File: src/rtl/gb_mbc1.sv
// gb_mbc1: Game Boy MBC1 bank controller. Decodes CPU bus cycles, holds the
// MBC1 bank registers and drives registered ROM / external RAM addresses so
// the downstream single-cycle SPRAMs see a stable address for the whole read.
module gb_mbc1 #(
  parameter int ROM_BANK_BITS = 2,  // 1..7 physical ROM bank bits
  parameter int RAM_BANK_BITS = 0   // 0..2 external RAM bank bits
) (
  input  logic                       i_clk,
  input  logic                       i_resetn,
  input  logic                       i_cart_ready,
  input  logic                       i_cpu_req,
  input  logic                       i_cpu_we,
  input  logic [15:0]                i_cpu_addr,
  input  logic [7:0]                 i_cpu_din,
  output logic                       o_cpu_busy,
  output logic                       o_cpu_ack,
  output logic [7:0]                 o_cpu_dout,
  output logic [14+ROM_BANK_BITS-1:0] o_cart_addr,
  input  logic [7:0]                 i_cart_dout,
  output logic [13+RAM_BANK_BITS-1:0] o_ram_addr,
  output logic                       o_ram_we,
  output logic [7:0]                 o_ram_din,
  input  logic [7:0]                 i_ram_dout
);

  localparam int CA_W = 14 + ROM_BANK_BITS;
  localparam int RA_W = 13 + RAM_BANK_BITS;

  typedef enum logic [1:0] {S_IDLE, S_ADDR, S_DATA, S_ACK} state_t;
  typedef enum logic [1:0] {RG_ROM, RG_RAM, RG_OPEN} region_t;

  state_t            r_state, w_state_nxt;
  region_t           r_region;
  logic [CA_W-1:0]   r_cart_addr;
  logic [RA_W-1:0]   r_ram_addr;
  logic              r_ram_we;
  logic [7:0]        r_ram_din;
  logic [7:0]        r_cpu_dout;

  // MBC1 bank registers
  logic              r_ram_en;
  logic [4:0]        r_rom_bank;
  logic [1:0]        r_bank2;
  logic              r_mode;

  logic              w_accept;
  logic              w_is_rom;
  logic              w_is_ram;
  logic              w_busy;
  logic              w_ack;
  logic [CA_W-1:0]   w_cart_addr;
  logic [RA_W-1:0]   w_ram_addr;

  // Logical 7-bit MBC1 bank for a ROM address; the physical slice is taken
  // later, so oversized bank numbers wrap within the fitted ROM.
  function automatic logic [6:0] f_rom_bank(input logic hi, input logic mode,
                                            input logic [1:0] b2, input logic [4:0] rb);
    if (hi)        return {b2, rb};
    else if (mode) return {b2, 5'd0};
    else           return 7'd0;
  endfunction

  assign w_is_rom    = ~i_cpu_addr[15];
  assign w_is_ram    = (i_cpu_addr[15:13] == 3'b101);
  assign w_accept    = i_cpu_req & i_cart_ready & (r_state == S_IDLE);
  assign w_cart_addr = CA_W'({f_rom_bank(i_cpu_addr[14], r_mode, r_bank2, r_rom_bank),
                              i_cpu_addr[13:0]});

  generate
    if (RAM_BANK_BITS == 0) begin : g_ram_nobank
      assign w_ram_addr = i_cpu_addr[12:0];
    end else begin : g_ram_bank
      // RAM banking only applies in mode 1
      assign w_ram_addr = {(r_mode ? r_bank2[RAM_BANK_BITS-1:0] : {RAM_BANK_BITS{1'b0}}),
                           i_cpu_addr[12:0]};
    end
  endgenerate

  // State register
  always_ff @(posedge i_clk or negedge i_resetn) begin
    if (!i_resetn) r_state <= S_IDLE;
    else           r_state <= w_state_nxt;
  end

  // Next state and handshake outputs; writes skip straight to ACK
  always_comb begin
    w_state_nxt = r_state;
    w_busy      = (r_state != S_IDLE) | ~i_cart_ready;
    w_ack       = 1'b0;
    case (r_state)
      S_IDLE: if (w_accept) w_state_nxt = i_cpu_we ? S_ACK : S_ADDR;
      S_ADDR: w_state_nxt = S_DATA;
      S_DATA: w_state_nxt = S_ACK;
      S_ACK: begin
        w_ack       = 1'b1;
        w_state_nxt = S_IDLE;
      end
      default: w_state_nxt = S_IDLE;
    endcase
  end

  // Bank register updates from CPU writes into 0x0000-0x7FFF
  always_ff @(posedge i_clk or negedge i_resetn) begin
    if (!i_resetn) begin
      r_ram_en   <= 1'b0;
      r_rom_bank <= 5'd1;
      r_bank2    <= 2'd0;
      r_mode     <= 1'b0;
    end else if (w_accept && i_cpu_we && w_is_rom) begin
      case (i_cpu_addr[14:13])
        2'd0: r_ram_en   <= (i_cpu_din[3:0] == 4'hA);
        2'd1: r_rom_bank <= (i_cpu_din[4:0] == 5'd0) ? 5'd1 : i_cpu_din[4:0];
        2'd2: r_bank2    <= i_cpu_din[1:0];
        default: r_mode  <= i_cpu_din[0];
      endcase
    end
  end

  // Address / data path: latch addresses on accept, capture read data in DATA
  always_ff @(posedge i_clk or negedge i_resetn) begin
    if (!i_resetn) begin
      r_region    <= RG_OPEN;
      r_cart_addr <= '0;
      r_ram_addr  <= '0;
      r_ram_we    <= 1'b0;
      r_ram_din   <= 8'd0;
      r_cpu_dout  <= 8'hFF;
    end else begin
      r_ram_we <= 1'b0;
      if (w_accept) begin
        if (!i_cpu_we) begin
          r_cart_addr <= w_cart_addr;
          r_ram_addr  <= w_ram_addr;
          if (w_is_rom)                  r_region <= RG_ROM;
          else if (w_is_ram && r_ram_en) r_region <= RG_RAM;
          else                           r_region <= RG_OPEN;
        end else if (w_is_ram && r_ram_en) begin
          // one-cycle strobe lands in the ACK cycle
          r_ram_addr <= w_ram_addr;
          r_ram_din  <= i_cpu_din;
          r_ram_we   <= 1'b1;
        end
      end
      if (r_state == S_DATA) begin
        case (r_region)
          RG_ROM:  r_cpu_dout <= i_cart_dout;
          RG_RAM:  r_cpu_dout <= i_ram_dout;
          default: r_cpu_dout <= 8'hFF;
        endcase
      end
    end
  end

  assign o_cpu_busy  = w_busy;
  assign o_cpu_ack   = w_ack;
  assign o_cpu_dout  = r_cpu_dout;
  assign o_cart_addr = r_cart_addr;
  assign o_ram_addr  = r_ram_addr;
  assign o_ram_we    = r_ram_we;
  assign o_ram_din   = r_ram_din;

endmodule

File: config.mk
export PLATFORM = asap7
export DESIGN_NAME = gb_mbc1
export DESIGN_NICKNAME = d
export VERILOG_FILES = /design/src/rtl/gb_mbc1.sv
export SDC_FILE = /design/constraint.sdc
export NUM_CORES = 1
export LEC_CHECK = 0
export BUFFER_PORTS_ARGS = -buffer_cell BUFx2_ASAP7_75t_R
export CORE_MARGIN = 2
export CORE_UTILIZATION = 50
export CORNER = BC
export CTS_BUF_LIST = BUFx8_ASAP7_75t_R
export DETAILED_ROUTE_END_ITERATION = 7
export PLACE_DENSITY = 0.81
export SLEW_MARGIN = 20
export SYNTH_ARGS = -nofsm -noshare
export SYNTH_HDL_FRONTEND = slang
export SYNTH_SLANG_ARGS = --single-unit
File: constraint.sdc
# times in ps, capacitances in fF
create_clock -name i_clk -period 340 [get_ports i_clk]
set_input_delay 34 -clock i_clk [delete_from_list [all_inputs] [get_ports i_clk]]
set_output_delay 34 -clock i_clk [all_outputs]
set_load 2 [all_outputs]
File: asap7_excerpts/config.mk
# Some lines of asap7/config.mk
# A value set with ?= is a default, which the design's own settings replace.
export DONT_USE_CELLS          = *x1p*_ASAP7* *xp*_ASAP7*
export DONT_USE_CELLS          += SDF* ICG*
export IO_PLACER_H             ?= M4
export IO_PLACER_V             ?= M5
export MIN_ROUTING_LAYER       ?= M2
export MIN_CLK_ROUTING_LAYER   ?= M4
export MAX_ROUTING_LAYER       ?= M7
File: asap7_excerpts/tech.lef
# Some lines of asap7/lef/asap7_tech_1x_201209.lef
LAYER M1
  TYPE ROUTING ;
  DIRECTION VERTICAL ;
  PITCH 0.036 ;
  WIDTH 0.018 ;
END M1
LAYER M2
  TYPE ROUTING ;
  DIRECTION HORIZONTAL ;
  WIDTH 0.018 ;
  PITCH 0.045 0.036 ;
END M2
LAYER M3
  TYPE ROUTING ;
  DIRECTION VERTICAL ;
  PITCH 0.036 ;
  WIDTH 0.018 ;
END M3
LAYER M4
  TYPE ROUTING ;
  DIRECTION HORIZONTAL ;
  PITCH 0.048 ;
  WIDTH 0.024 ;
END M4
LAYER M5
  TYPE ROUTING ;
  DIRECTION VERTICAL ;
  PITCH 0.048 ;
  WIDTH 0.024 ;
END M5
LAYER M6
  TYPE ROUTING ;
  DIRECTION HORIZONTAL ;
  PITCH 0.064 ;
  WIDTH 0.032 ;
END M6
LAYER M7
  TYPE ROUTING ;
  DIRECTION VERTICAL ;
  PITCH 0.064 ;
  WIDTH 0.032 ;
  TYPE ROUTING ;
  DIRECTION VERTICAL ;
END M7
# Some lines of asap7/lef/asap7sc7p5t_28_R_1x_220121a.lef
SITE asap7sc7p5t
  CLASS CORE ;
  SIZE 0.054 BY 0.270 ;
END asap7sc7p5t
File: asap7_excerpts/setRC.tcl
# Some lines of asap7/setRC.tcl
# kohm/um and fF/um, for estimates until the routed wires are extracted.
set_layer_rc -layer M2 -resistance 4.62311E-02 -capacitance 1.84542E-01
set_layer_rc -layer M3 -resistance 3.63251E-02 -capacitance 1.53955E-01
set_layer_rc -layer M4 -resistance 2.03083E-02 -capacitance 1.89434E-01
set_layer_rc -layer M5 -resistance 1.93005E-02 -capacitance 1.71593E-01
set_layer_rc -layer M6 -resistance 1.18619E-02 -capacitance 1.76146E-01
set_layer_rc -layer M7 -resistance 1.25311E-02 -capacitance 1.47030E-01
set_wire_rc -signal -resistance 3.23151E-02 -capacitance 1.73323E-01
set_wire_rc -clock -resistance 5.13971E-02 -capacitance 1.44549E-01
File: asap7_excerpts/cells.lib
/* An excerpt, not the whole library; the values are those that the flow read. Cells: for some kinds
   of gate, the type with the most total area after synthesis (run 1). It also covers part of the
   worst setup path after layout (run 1). Some of that path's arcs have their delay table, with only
   the index points near the path's slews and loads. Of an arc's conditions, only those that set its
   delay on the path are kept. All files have the units and conditions of the first. Other cells,
   attributes and tables are omitted. */
/* asap7/lib/NLDM/asap7sc7p5t_AO_RVT_FF_nldm_211120.lib.gz */
library (asap7sc7p5t_AO_RVT_FF_nldm_211120) {
  delay_model : table_lookup;
  capacitive_load_unit (1,ff);
  leakage_power_unit : "1pW";
  time_unit : "1ps";
  voltage_unit : "1V";
  nom_temperature : 0;
  nom_voltage : 0.77;
  operating_conditions (PVT_0P77V_0C) {
    process : 1;
    temperature : 0;
    voltage : 0.77;
  }
  cell (AO21x1_ASAP7_75t_R) {
    area : 0.08748;
    leakage_power () {
      value : 82.0151;
    }
    pin (Y) {
      direction : output;
      function : "(A1 * A2) + (B)";
      max_capacitance : 46.08;
    }
    pin (A1) {
      direction : input;
      capacitance : 0.620008;
    }
    pin (A2) {
      direction : input;
      capacitance : 0.634173;
    }
    pin (B) {
      direction : input;
      capacitance : 0.634463;
    }
  }
}
/* asap7/lib/NLDM/asap7sc7p5t_INVBUF_RVT_FF_nldm_220122.lib.gz */
library (asap7sc7p5t_INVBUF_RVT_FF_nldm_211120) {
  cell (INVx1_ASAP7_75t_R) {
    area : 0.04374;
    leakage_power () {
      value : 32.6162;
    }
    pin (Y) {
      direction : output;
      function : "!A";
      max_capacitance : 46.08;
    }
    pin (A) {
      direction : input;
      capacitance : 0.683716;
    }
  }
}
/* asap7/lib/NLDM/asap7sc7p5t_OA_RVT_FF_nldm_211120.lib.gz */
library (asap7sc7p5t_OA_RVT_FF_nldm_211120) {
  lu_table_template (delay_template_7x7_x1) {
    variable_1 : input_net_transition;
    variable_2 : total_output_net_capacitance;
  }
  cell (OAI21x1_ASAP7_75t_R) {
    area : 0.11664;
    pin (Y) {
      direction : output;
      function : "(!A1 * !A2) + (!B)";
      max_capacitance : 46.08;
      timing () {
        related_pin : "B";
        timing_sense : negative_unate;
        timing_type : combinational;
        when : "(!A1 * A2)";
        cell_rise (delay_template_7x7_x1) {
          index_1 ("10, 20, 40");
          index_2 ("0.72, 1.44");
          values ( \
            "5.77036, 7.0775", \
            "7.50921, 9.28714", \
            "9.86958, 12.2873" \
          );
        }
      }
    }
    pin (A1) {
      direction : input;
      capacitance : 1.23921;
    }
    pin (A2) {
      direction : input;
      capacitance : 1.07892;
    }
    pin (B) {
      direction : input;
      capacitance : 1.37889;
    }
  }
}
/* asap7/lib/NLDM/asap7sc7p5t_SIMPLE_RVT_FF_nldm_211120.lib.gz */
library (asap7sc7p5t_SIMPLE_RVT_FF_nldm_250407) {
  lu_table_template (delay_template_7x7) {
    variable_1 : input_net_transition;
    variable_2 : total_output_net_capacitance;
  }
  cell (AND4x2_ASAP7_75t_R) {
    area : 0.11664;
    pin (Y) {
      direction : output;
      function : "(A * B * C * D)";
      max_capacitance : 92.16;
      timing () {
        related_pin : "A";
        timing_sense : positive_unate;
        timing_type : combinational;
        cell_rise (delay_template_7x7) {
          index_1 ("40, 80, 160");
          index_2 ("11.52, 23.04");
          values ( \
            "50.1566, 66.2483", \
            "57.1183, 73.4281", \
            "66.9776, 83.1702" \
          );
        }
      }
    }
    pin (A) {
      direction : input;
      capacitance : 0.656848;
    }
    pin (B) {
      direction : input;
      capacitance : 0.613642;
    }
    pin (C) {
      direction : input;
      capacitance : 0.611367;
    }
    pin (D) {
      direction : input;
      capacitance : 0.629098;
    }
  }
  cell (NAND2x1_ASAP7_75t_R) {
    area : 0.08748;
    pin (Y) {
      direction : output;
      function : "(!A) + (!B)";
      max_capacitance : 46.08;
      timing () {
        related_pin : "B";
        timing_sense : negative_unate;
        timing_type : combinational;
        cell_fall (delay_template_7x7) {
          index_1 ("80, 160");
          index_2 ("11.52, 23.04, 46.08");
          values ( \
            "48.427, 73.4517, 119.847", \
            "61.8858, 94.5008, 144.766" \
          );
        }
      }
    }
    pin (A) {
      direction : input;
      capacitance : 1.07898;
    }
    pin (B) {
      direction : input;
      capacitance : 1.08055;
    }
  }
  cell (OR3x1_ASAP7_75t_R) {
    area : 0.08748;
    pin (Y) {
      direction : output;
      function : "(A) + (B) + (C)";
      max_capacitance : 46.08;
      timing () {
        related_pin : "C";
        timing_sense : positive_unate;
        timing_type : combinational;
        cell_fall (delay_template_7x7) {
          index_1 ("40, 80, 160");
          index_2 ("1.44, 2.88, 5.76");
          values ( \
            "27.5249, 31.9081, 39.4055", \
            "31.6153, 36.1276, 43.787", \
            "38.5003, 43.2339, 51.0964" \
          );
        }
      }
    }
    pin (A) {
      direction : input;
      capacitance : 0.653695;
    }
    pin (B) {
      direction : input;
      capacitance : 0.613187;
    }
    pin (C) {
      direction : input;
      capacitance : 0.646268;
    }
  }
}
/* asap7/lib/NLDM/asap7sc7p5t_SEQ_RVT_FF_nldm_220123.lib */
library (asap7sc7p5t_SEQ_RVT_FF_nldm_220123) {
  lu_table_template (delay_template_7x7) {
    variable_1 : input_net_transition;
    variable_2 : total_output_net_capacitance;
  }
  cell (DFFASRHQNx1_ASAP7_75t_R) {
    area : 0.37908;
    leakage_power () {
      value : 190.671;
    }
    pin (QN) {
      direction : output;
      function : "IQN";
      max_capacitance : 46.08;
      timing () {
        related_pin : "CLK";
        timing_sense : non_unate;
        timing_type : rising_edge;
        cell_rise (delay_template_7x7) {
          index_1 ("5, 10, 20");
          index_2 ("2.88, 5.76, 11.52");
          values ( \
            "46.3054, 55.9834, 72.4464", \
            "47.8334, 57.5094, 74.0094", \
            "50.5411, 60.2201, 76.7139" \
          );
        }
      }
    }
    pin (CLK) {
      direction : input;
      capacitance : 0.503152;
    }
    pin (D) {
      direction : input;
      capacitance : 0.623429;
    }
    pin (RESETN) {
      direction : input;
      capacitance : 0.802909;
    }
    pin (SETN) {
      direction : input;
      capacitance : 1.16446;
    }
    ff (IQN,IQNN) {
      clear : "!SETN";
      clocked_on : "CLK";
      next_state : "!D";
      preset : "!RESETN";
    }
  }
}
== Use of the excerpt's cells after synthesis (run 1) ==
Instances and area
  DFFASRHQNx1: count 53, area 20.091 um^2
  AO21x1: count 44, area 3.849 um^2
  INVx1: count 63, area 2.756 um^2
  NAND2x1: count 6, area 0.525 um^2
  OAI21x1: count 4, area 0.467 um^2
  OR3x1: count 4, area 0.350 um^2
  AND4x2: count 1, area 0.117 um^2
  types not in the excerpt (16): count 88, area 9.171 um^2
  total: count 263, area 37.325 um^2

== Worst setup path after layout (run 1), arc by arc ==
Extracted parasitics: loads include the wires, and delays are computed at the effective capacitance, not at the whole load.
Launch
  path kind: reg-to-reg
  launch clock arrival: 38.6 ps
Arc by arc
  DFFASRHQNx1: arc CLK->QN, edges rise->rise, wire delay to the input 0.0 ps, input transition 17.3 ps, load 9.05 fF, cell delay 68.7 ps, output arrival 107.3 ps
  AND4x2: arc A->Y, edges rise->rise, wire delay to the input 0.3 ps, input transition 64.8 ps, load 22.02 fF, cell delay 64.4 ps, output arrival 172.0 ps
  NAND2x1: arc B->Y, edges rise->fall, wire delay to the input 10.7 ps, input transition 86.4 ps, load 13.43 fF, cell delay 52.9 ps, output arrival 235.6 ps
  OR3x1: arc C->Y, edges fall->fall, wire delay to the input 1.8 ps, input transition 79.3 ps, load 1.73 fF, cell delay 32.4 ps, output arrival 269.8 ps
  OAI21x1: arc B->Y, edges fall->rise, wire delay to the input 0.2 ps, input transition 15.0 ps, load 0.74 fF, cell delay 6.7 ps, output arrival 276.7 ps
End of the path
  arrival time: 276.8 ps
  required time: 363.9 ps
  setup slack: 87.1 ps

==> results of run 1 <==
[cells in the mapped netlist, drive strengths merged]
library cell / number
OAI21: 4
OA211: 13
BUF: 15
NAND3: 1
AND4: 2
OR4: 2
AND2: 3
TIEHI: 1
NOR2: 19
DFFASRHQN: 53
INV: 63
AND3: 16
OA21: 3
AOI22: 8
AND5: 2
AO21: 46
NAND2: 6
OR5: 2
OR3: 4
[layout make-up]
| class | count | area [sq um] |
|---|---|---|
| Sequential cell | 53 | 20.1 |
| Tap cell | 62 | 1.81 |
| Fill cell | 418 | 23.9 |
| Tie cell | 53 | 2.32 |
| Multi-Input combinational cell | 131 | 13.1 |
| Inverter | 63 | 2.76 |
| Timing Repair Buffer | 93 | 6.79 |
| Clock buffer | 5 | 0.875 |
| Clock inverter | 3 | 0.219 |
[through the flow]
step	std cells	hold WS (ps)	utilization, %	instance area [sq um]
final	463	7.72	66.7	48.0
after detailed placement	455	38.4	65.2	46.9
after floorplan	315	8.21	-	39.6
after CTS	463	8.76	66.7	48.0
after global routing	463	7.78	66.7	48.0
after global placement	455	38.3	65.2	46.9
[cell usage in the layout (no fill, tap or decap), drive strengths merged]
cell type   n
AND2        3
AND3       16
AND4        2
AND5        2
AO21       46
AOI22       8
BUF        98
DFFASRHQN  53
INV        66
NAND2       6
NAND3       1
NOR2       19
OA21        3
OA211      13
OAI21       4
OR3         4
OR4         2
OR5         2
TIEHI      53
[cell families (layout without fill, tap and decap cells)]
group / count (synthesis) / in the layout / share of synthesized area [%]
DFF: 53 / 53 / 53.8
and+or+nand+nor: 57 / 57 / 15.0
buffers and inverters: 78 / 164 / 10.9
other: 1 / 53 / 0.117
AOI/OAI and AO/OA: 74 / 74 / 20.1
[sequential cells by signal, indices dropped and copies added, names as in the netlist]
signal,count
o_cart_addr,16
o_ram_addr,13
o_cpu_dout,8
o_ram_din,8
r_region,2
r_rom_bank,2
r_state,2
o_ram_we,1
r_ram_en,1
[how the worst max path moves through the flow]
stage / depth (start not counted) / to / slack, ps / from
5_1_grt: 4 / o_cart_addr[15] / 89 / r_state[0]
3_5_place_dp: 4 / r_region[1] / 102 / r_state[0]
3_3_place_gp: 4 / o_cart_addr[14] / 108 / r_state[0]
4_1_cts: 4 / o_cart_addr[15] / 99 / r_state[0]
6_report: 4 / o_cart_addr[15] / 87 / r_state[0]
2_1_floorplan: 6 / o_ram_din[6] / 168 / r_state[1]
[power groups by stage]
stage	sequential (mW)	combinational, mW	clock, mW
after floorplan	0.383	0.289	0
after global placement	0.411	0.376	0
after detailed placement	0.414	0.380	0
after CTS	0.408	0.382	0.153
after global routing	0.413	0.397	0.159
final	0.408	0.376	0.152
[layer usage]
metal	wire length, um	GRT usage, %
M7	0	0
M6	0	0
M5	75	3.74
M4	104	2.84
M3	380	12.2
M2	293	13.2
==> results.cfg, run 1 <==
[flow_run]
max_cap_viol_count = 0

[sta]
layout_min_cycle_time_ps = 253
setup_tns_ps = 0
worst_slew_pin_slew_ps = 214
slew_headroom_pct = 33.1
clock.fmax_mhz = 3950
finalCritPeriodShare_pct = 74.4
final-setup-viol-count = 0
finalHoldViolations = 0
slew_violations = 0
rsz0062_at_grt = false
skew_ps = 3.57
layout_setup_ws_ps = 87.1

[place]
portBuffers = 92
dpl.hpwl_um = 683
gp_congestion = 0.549
dp_slack_ps = 102

[pwr]
comb_power_share_pct = 40.2
p_leak_nw = 22.6
p_sw_mw = 0.343
p_per_area_nw_per_um2 = 19500
seq_power_share_pct = 43.6
swShare_pct = 36.7
worst_ir_drop_vdd_uv = 5480
power_mw = 0.936
p_int_mw = 0.592
pwr-share-clk_pct = 16.3

[min_path]
worst_hold_path.num_cells = 2
hold_start = i_cpu_din[4]
hp-class = in -> reg
hold-path-endpoint = o_ram_din[4]

[setup_path]
required_ps = 364
cp_num_buf_inv = 0
crit_slowest_cell = DFFASRHQNx1
slowest_delay_ps = 69
reg2regPathDepth = 4
reg2reg_slack_ps = 87
cp_max_fo = 31
criticalPathCategory = reg -> reg
start_kind = flop
r2r_start = r_state[0]
path_cells = AND4x2, NAND2x1, OR3x1, OAI21x1
cp_top_family = simple AND/OR/NAND/NOR gates
end_kind = flop
rr_endpoint = o_cart_addr[15]
arrival_ps = 277

[global_routing]
grt_max_degree = 54
grt-ovfl-total = 0
grt_pass1_wl_um = 1340
grt.total_usage_pct = 6.48
grt_pass1_vias = 2634

[cts]
numCtsBuffers = 5
clkSlewWorstSetupHoldPaths_ps = 17
cts_buffer_depth = 2
cts_sinks = 53
cts_max_level = 2
clkLatencyLatePin_ps = 39
post-cts-setup-buffers = 0
cts_resized = 0
cts_hold_buf = 0
cts_root_buf = BUFx8
cts_tree = built

[detailed_routing]
wl_per_cell_um = 1.84
drt_iter0_drc = 99
routed_via_density = 6.06
ant_nets = 0
num_vias = 2806
wirelength_um = 854
drcViolationCount = 0
firstDrtPassIters = 3

[yosys]
synthTopCellsByArea = DFFASRHQNx1 54%, AO21x1 10%, INVx1 7.4%
ys_seq_area_share_pct = 53.8
yosysWarningCount = 1
synth.distinct_cells = 23
syn_area_per_cell_sq_um = 0.142
syn_inst = 263
synth_top_cell_area_share_pct = 53.8
synth_top_area_cell = DFFASRHQNx1
synth-seq-cells = 53
synthesis.area_sq_um = 37.3

[outcome]
outcome = completed

[finish]
n_antenna_cell = 0
layout-drive-gt1-share_pct = 30.9
nNetsFinal = 445
areaGrowthSynthToFinish_pct = 28.5

[floorplanning]
die-area_sq_um = 160
rows = 31
fp.coreArea_sq_um = 71.9
initial_utilization_pct = 51.9
ioPinCount = 93
die_w_um = 12.6
die_h_um = 12.6
(Power assumes the default switching activity.)
==> run 2: changes to the inputs <==
--- a/config.mk
+++ b/config.mk
@@ -7,7 +7,7 @@
 export LEC_CHECK = 0
 export BUFFER_PORTS_ARGS = -buffer_cell BUFx2_ASAP7_75t_R
 export CORE_MARGIN = 2
-export CORE_UTILIZATION = 50
+export CORE_UTILIZATION = 48
 export CORNER = BC
 export CTS_BUF_LIST = BUFx8_ASAP7_75t_R
 export DETAILED_ROUTE_END_ITERATION = 7
==> constraint.sdc (replaced) <==
# times in ps, capacitances in fF
create_clock -name i_clk -period 210 [get_ports i_clk]
set_input_delay 21 -clock i_clk [delete_from_list [all_inputs] [get_ports i_clk]]
set_output_delay 21 -clock i_clk [all_outputs]
set_load 2 [all_outputs]
==> results.cfg, run 2 (same netlist as run 1, synthesis figures left out) <==
[detailed_routing]
drcViolationCount = 0
wirelength_m2_um = 298
m4_wirelength_um = 103
num_vias = 2893
wirelength_um = 841
wl_per_cell_um = 1.76
ant_nets = 0
firstDrtPassIters = 4
drt_iter0_drc = 97
routed_via_density = 6.05
wl_m3_um = 382

[sta]
slew_headroom_pct = 53.8
skew_ps = 2.19
worst_slew_pin_slew_ps = 148
finalHoldViolations = 0
layout_min_cycle_time_ps = 185
clock.fmax_mhz = 5400
rsz0062_at_grt = false
slew_violations = 0
final-setup-viol-count = 0
finalCritPeriodShare_pct = 88.2
setup_tns_ps = 0

[floorplanning]
die_h_um = 12.8
fp.coreArea_sq_um = 75.6
ioPinCount = 93
die_w_um = 12.8
initial_utilization_pct = 49.4
die-area_sq_um = 164
rows = 32

[setup_path]
crit_start = r_ram_en
cp_num_buf_inv = 1
start_kind = flop
rr_endpoint = o_ram_addr[4]
path_cells = INVx1, AND4x1, OAI21x1, AO21x1
end_kind = flop
reg2reg_slack_ps = 25
r2r_start = r_ram_en
reg2regPathDepth = 4
crit_slowest_cell = AND4x1
required_ps = 244
cp_top_family = compound AO/OA/AOI/OAI gates
slowest_delay_ps = 57
cp_max_fo = 17
criticalPathCategory = reg -> reg
arrival_ps = 219

[cts]
cts_sinks = 53
clkSlewWorstSetupHoldPaths_ps = 14
cts_root_buf = BUFx8
numCtsBuffers = 5
clkLatencyLatePin_ps = 37
cts_tree = built
post-cts-setup-buffers = 0
cts_buffer_depth = 2
cts_max_level = 2

[finish]
layout-drive-gt1-share_pct = 33.1
final_common_cell = BUFx2
areaGrowthSynthToFinish_pct = 31.6
layout_common_cells = 100 x BUFx2, 64 x INVx1, 53 x DFFASRHQNx1, 53 x TIEHIx1, 44 x AO21x1
fin_util_pct = 65.0
n_antenna_cell = 0
nNetsFinal = 458
largest_reg_flops = 16
fin_area_sq_um = 49.1

[min_path]
worst_hold_path.num_cells = 2
hold-path-endpoint = r_rom_bank[1]
hp-class = in -> reg
hold_start = i_cpu_din[1]

[flow_run]
max_cap_viol_count = 0

[pwr]
worst_ir_drop_vdd_uv = 7750
p_leak_nw = 23.5
p_per_area_nw_per_um2 = 31200
power_mw = 1.53

[global_routing]
grt_max_degree = 36
grt-ovfl-total = 0
grt_pass1_vias = 2634
grt_pass1_wl_um = 1350
grt.total_usage_pct = 6.23

[place]
dpl.hpwl_um = 676
gp_congestion = 0.539
dpl_cell_area_sq_um = 47.4
portBuffers = 92

[outcome]
outcome = completed
## run 2: cell types whose count changed in the layout (fill, tap and decap cells not counted), sizes merged
| cell | before | now |
|---|---|---|
| INV | 66 | 65 |
| BUF | 98 | 112 |
## run 2: worst max path at each step
stage,end,depth (start not counted)
floorplan,o_ram_din[6],6
global placement,o_ram_addr[1],4
detailed placement,o_ram_addr[4],4
CTS,o_ram_addr[4],4
global route,o_ram_addr[1],4
finish,o_ram_addr[4],4
## run 2: per-stage QoR
stage	setup slack, ps	std cells	hold WS (ps)
3_3_place_gp	33.4	462	35.9
5_1_grt	19.4	478	0.331
6_report	24.9	478	1.13
4_1_cts	28.0	478	1.03
2_1_floorplan	38.4	315	-4.79
3_5_place_dp	30.6	462	36.0
## run 2: layout make-up
cell class / count / area [sq um]
Clock inverter: 2 / 0.117
Timing Repair Buffer: 106 / 7.81
Tap cell: 64 / 1.87
Fill cell: 422 / 26.5
Inverter: 63 / 2.76
Sequential cell: 53 / 20.1
Clock buffer: 6 / 1.05
Multi-Input combinational cell: 131 / 13.1
Tie cell: 53 / 2.32
## run 2: routing by layer
layer  vias up  part of all wire [%]  track usage [%]
M5           0                   6.7             2.72
M7           -                     0                0
M4          58                    12             3.14
M3         195                    45             11.4
M6           0                     0                0
M2        1548                    35             13.5
M1        1092                     -                -
## run 2: power breakdown
part           leakage (nW)  total, mW  switching, mW  internal, mW
Combinational          16.2      0.637          0.340         0.297
Sequential             6.26      0.643         0.0842         0.559
Clock                 0.978      0.253          0.120         0.133
## run 2: what timing repair did
action                    CTS  global route
resized for setup           0             0
hold buffers                8             0
hold endpoints to repair    8             0
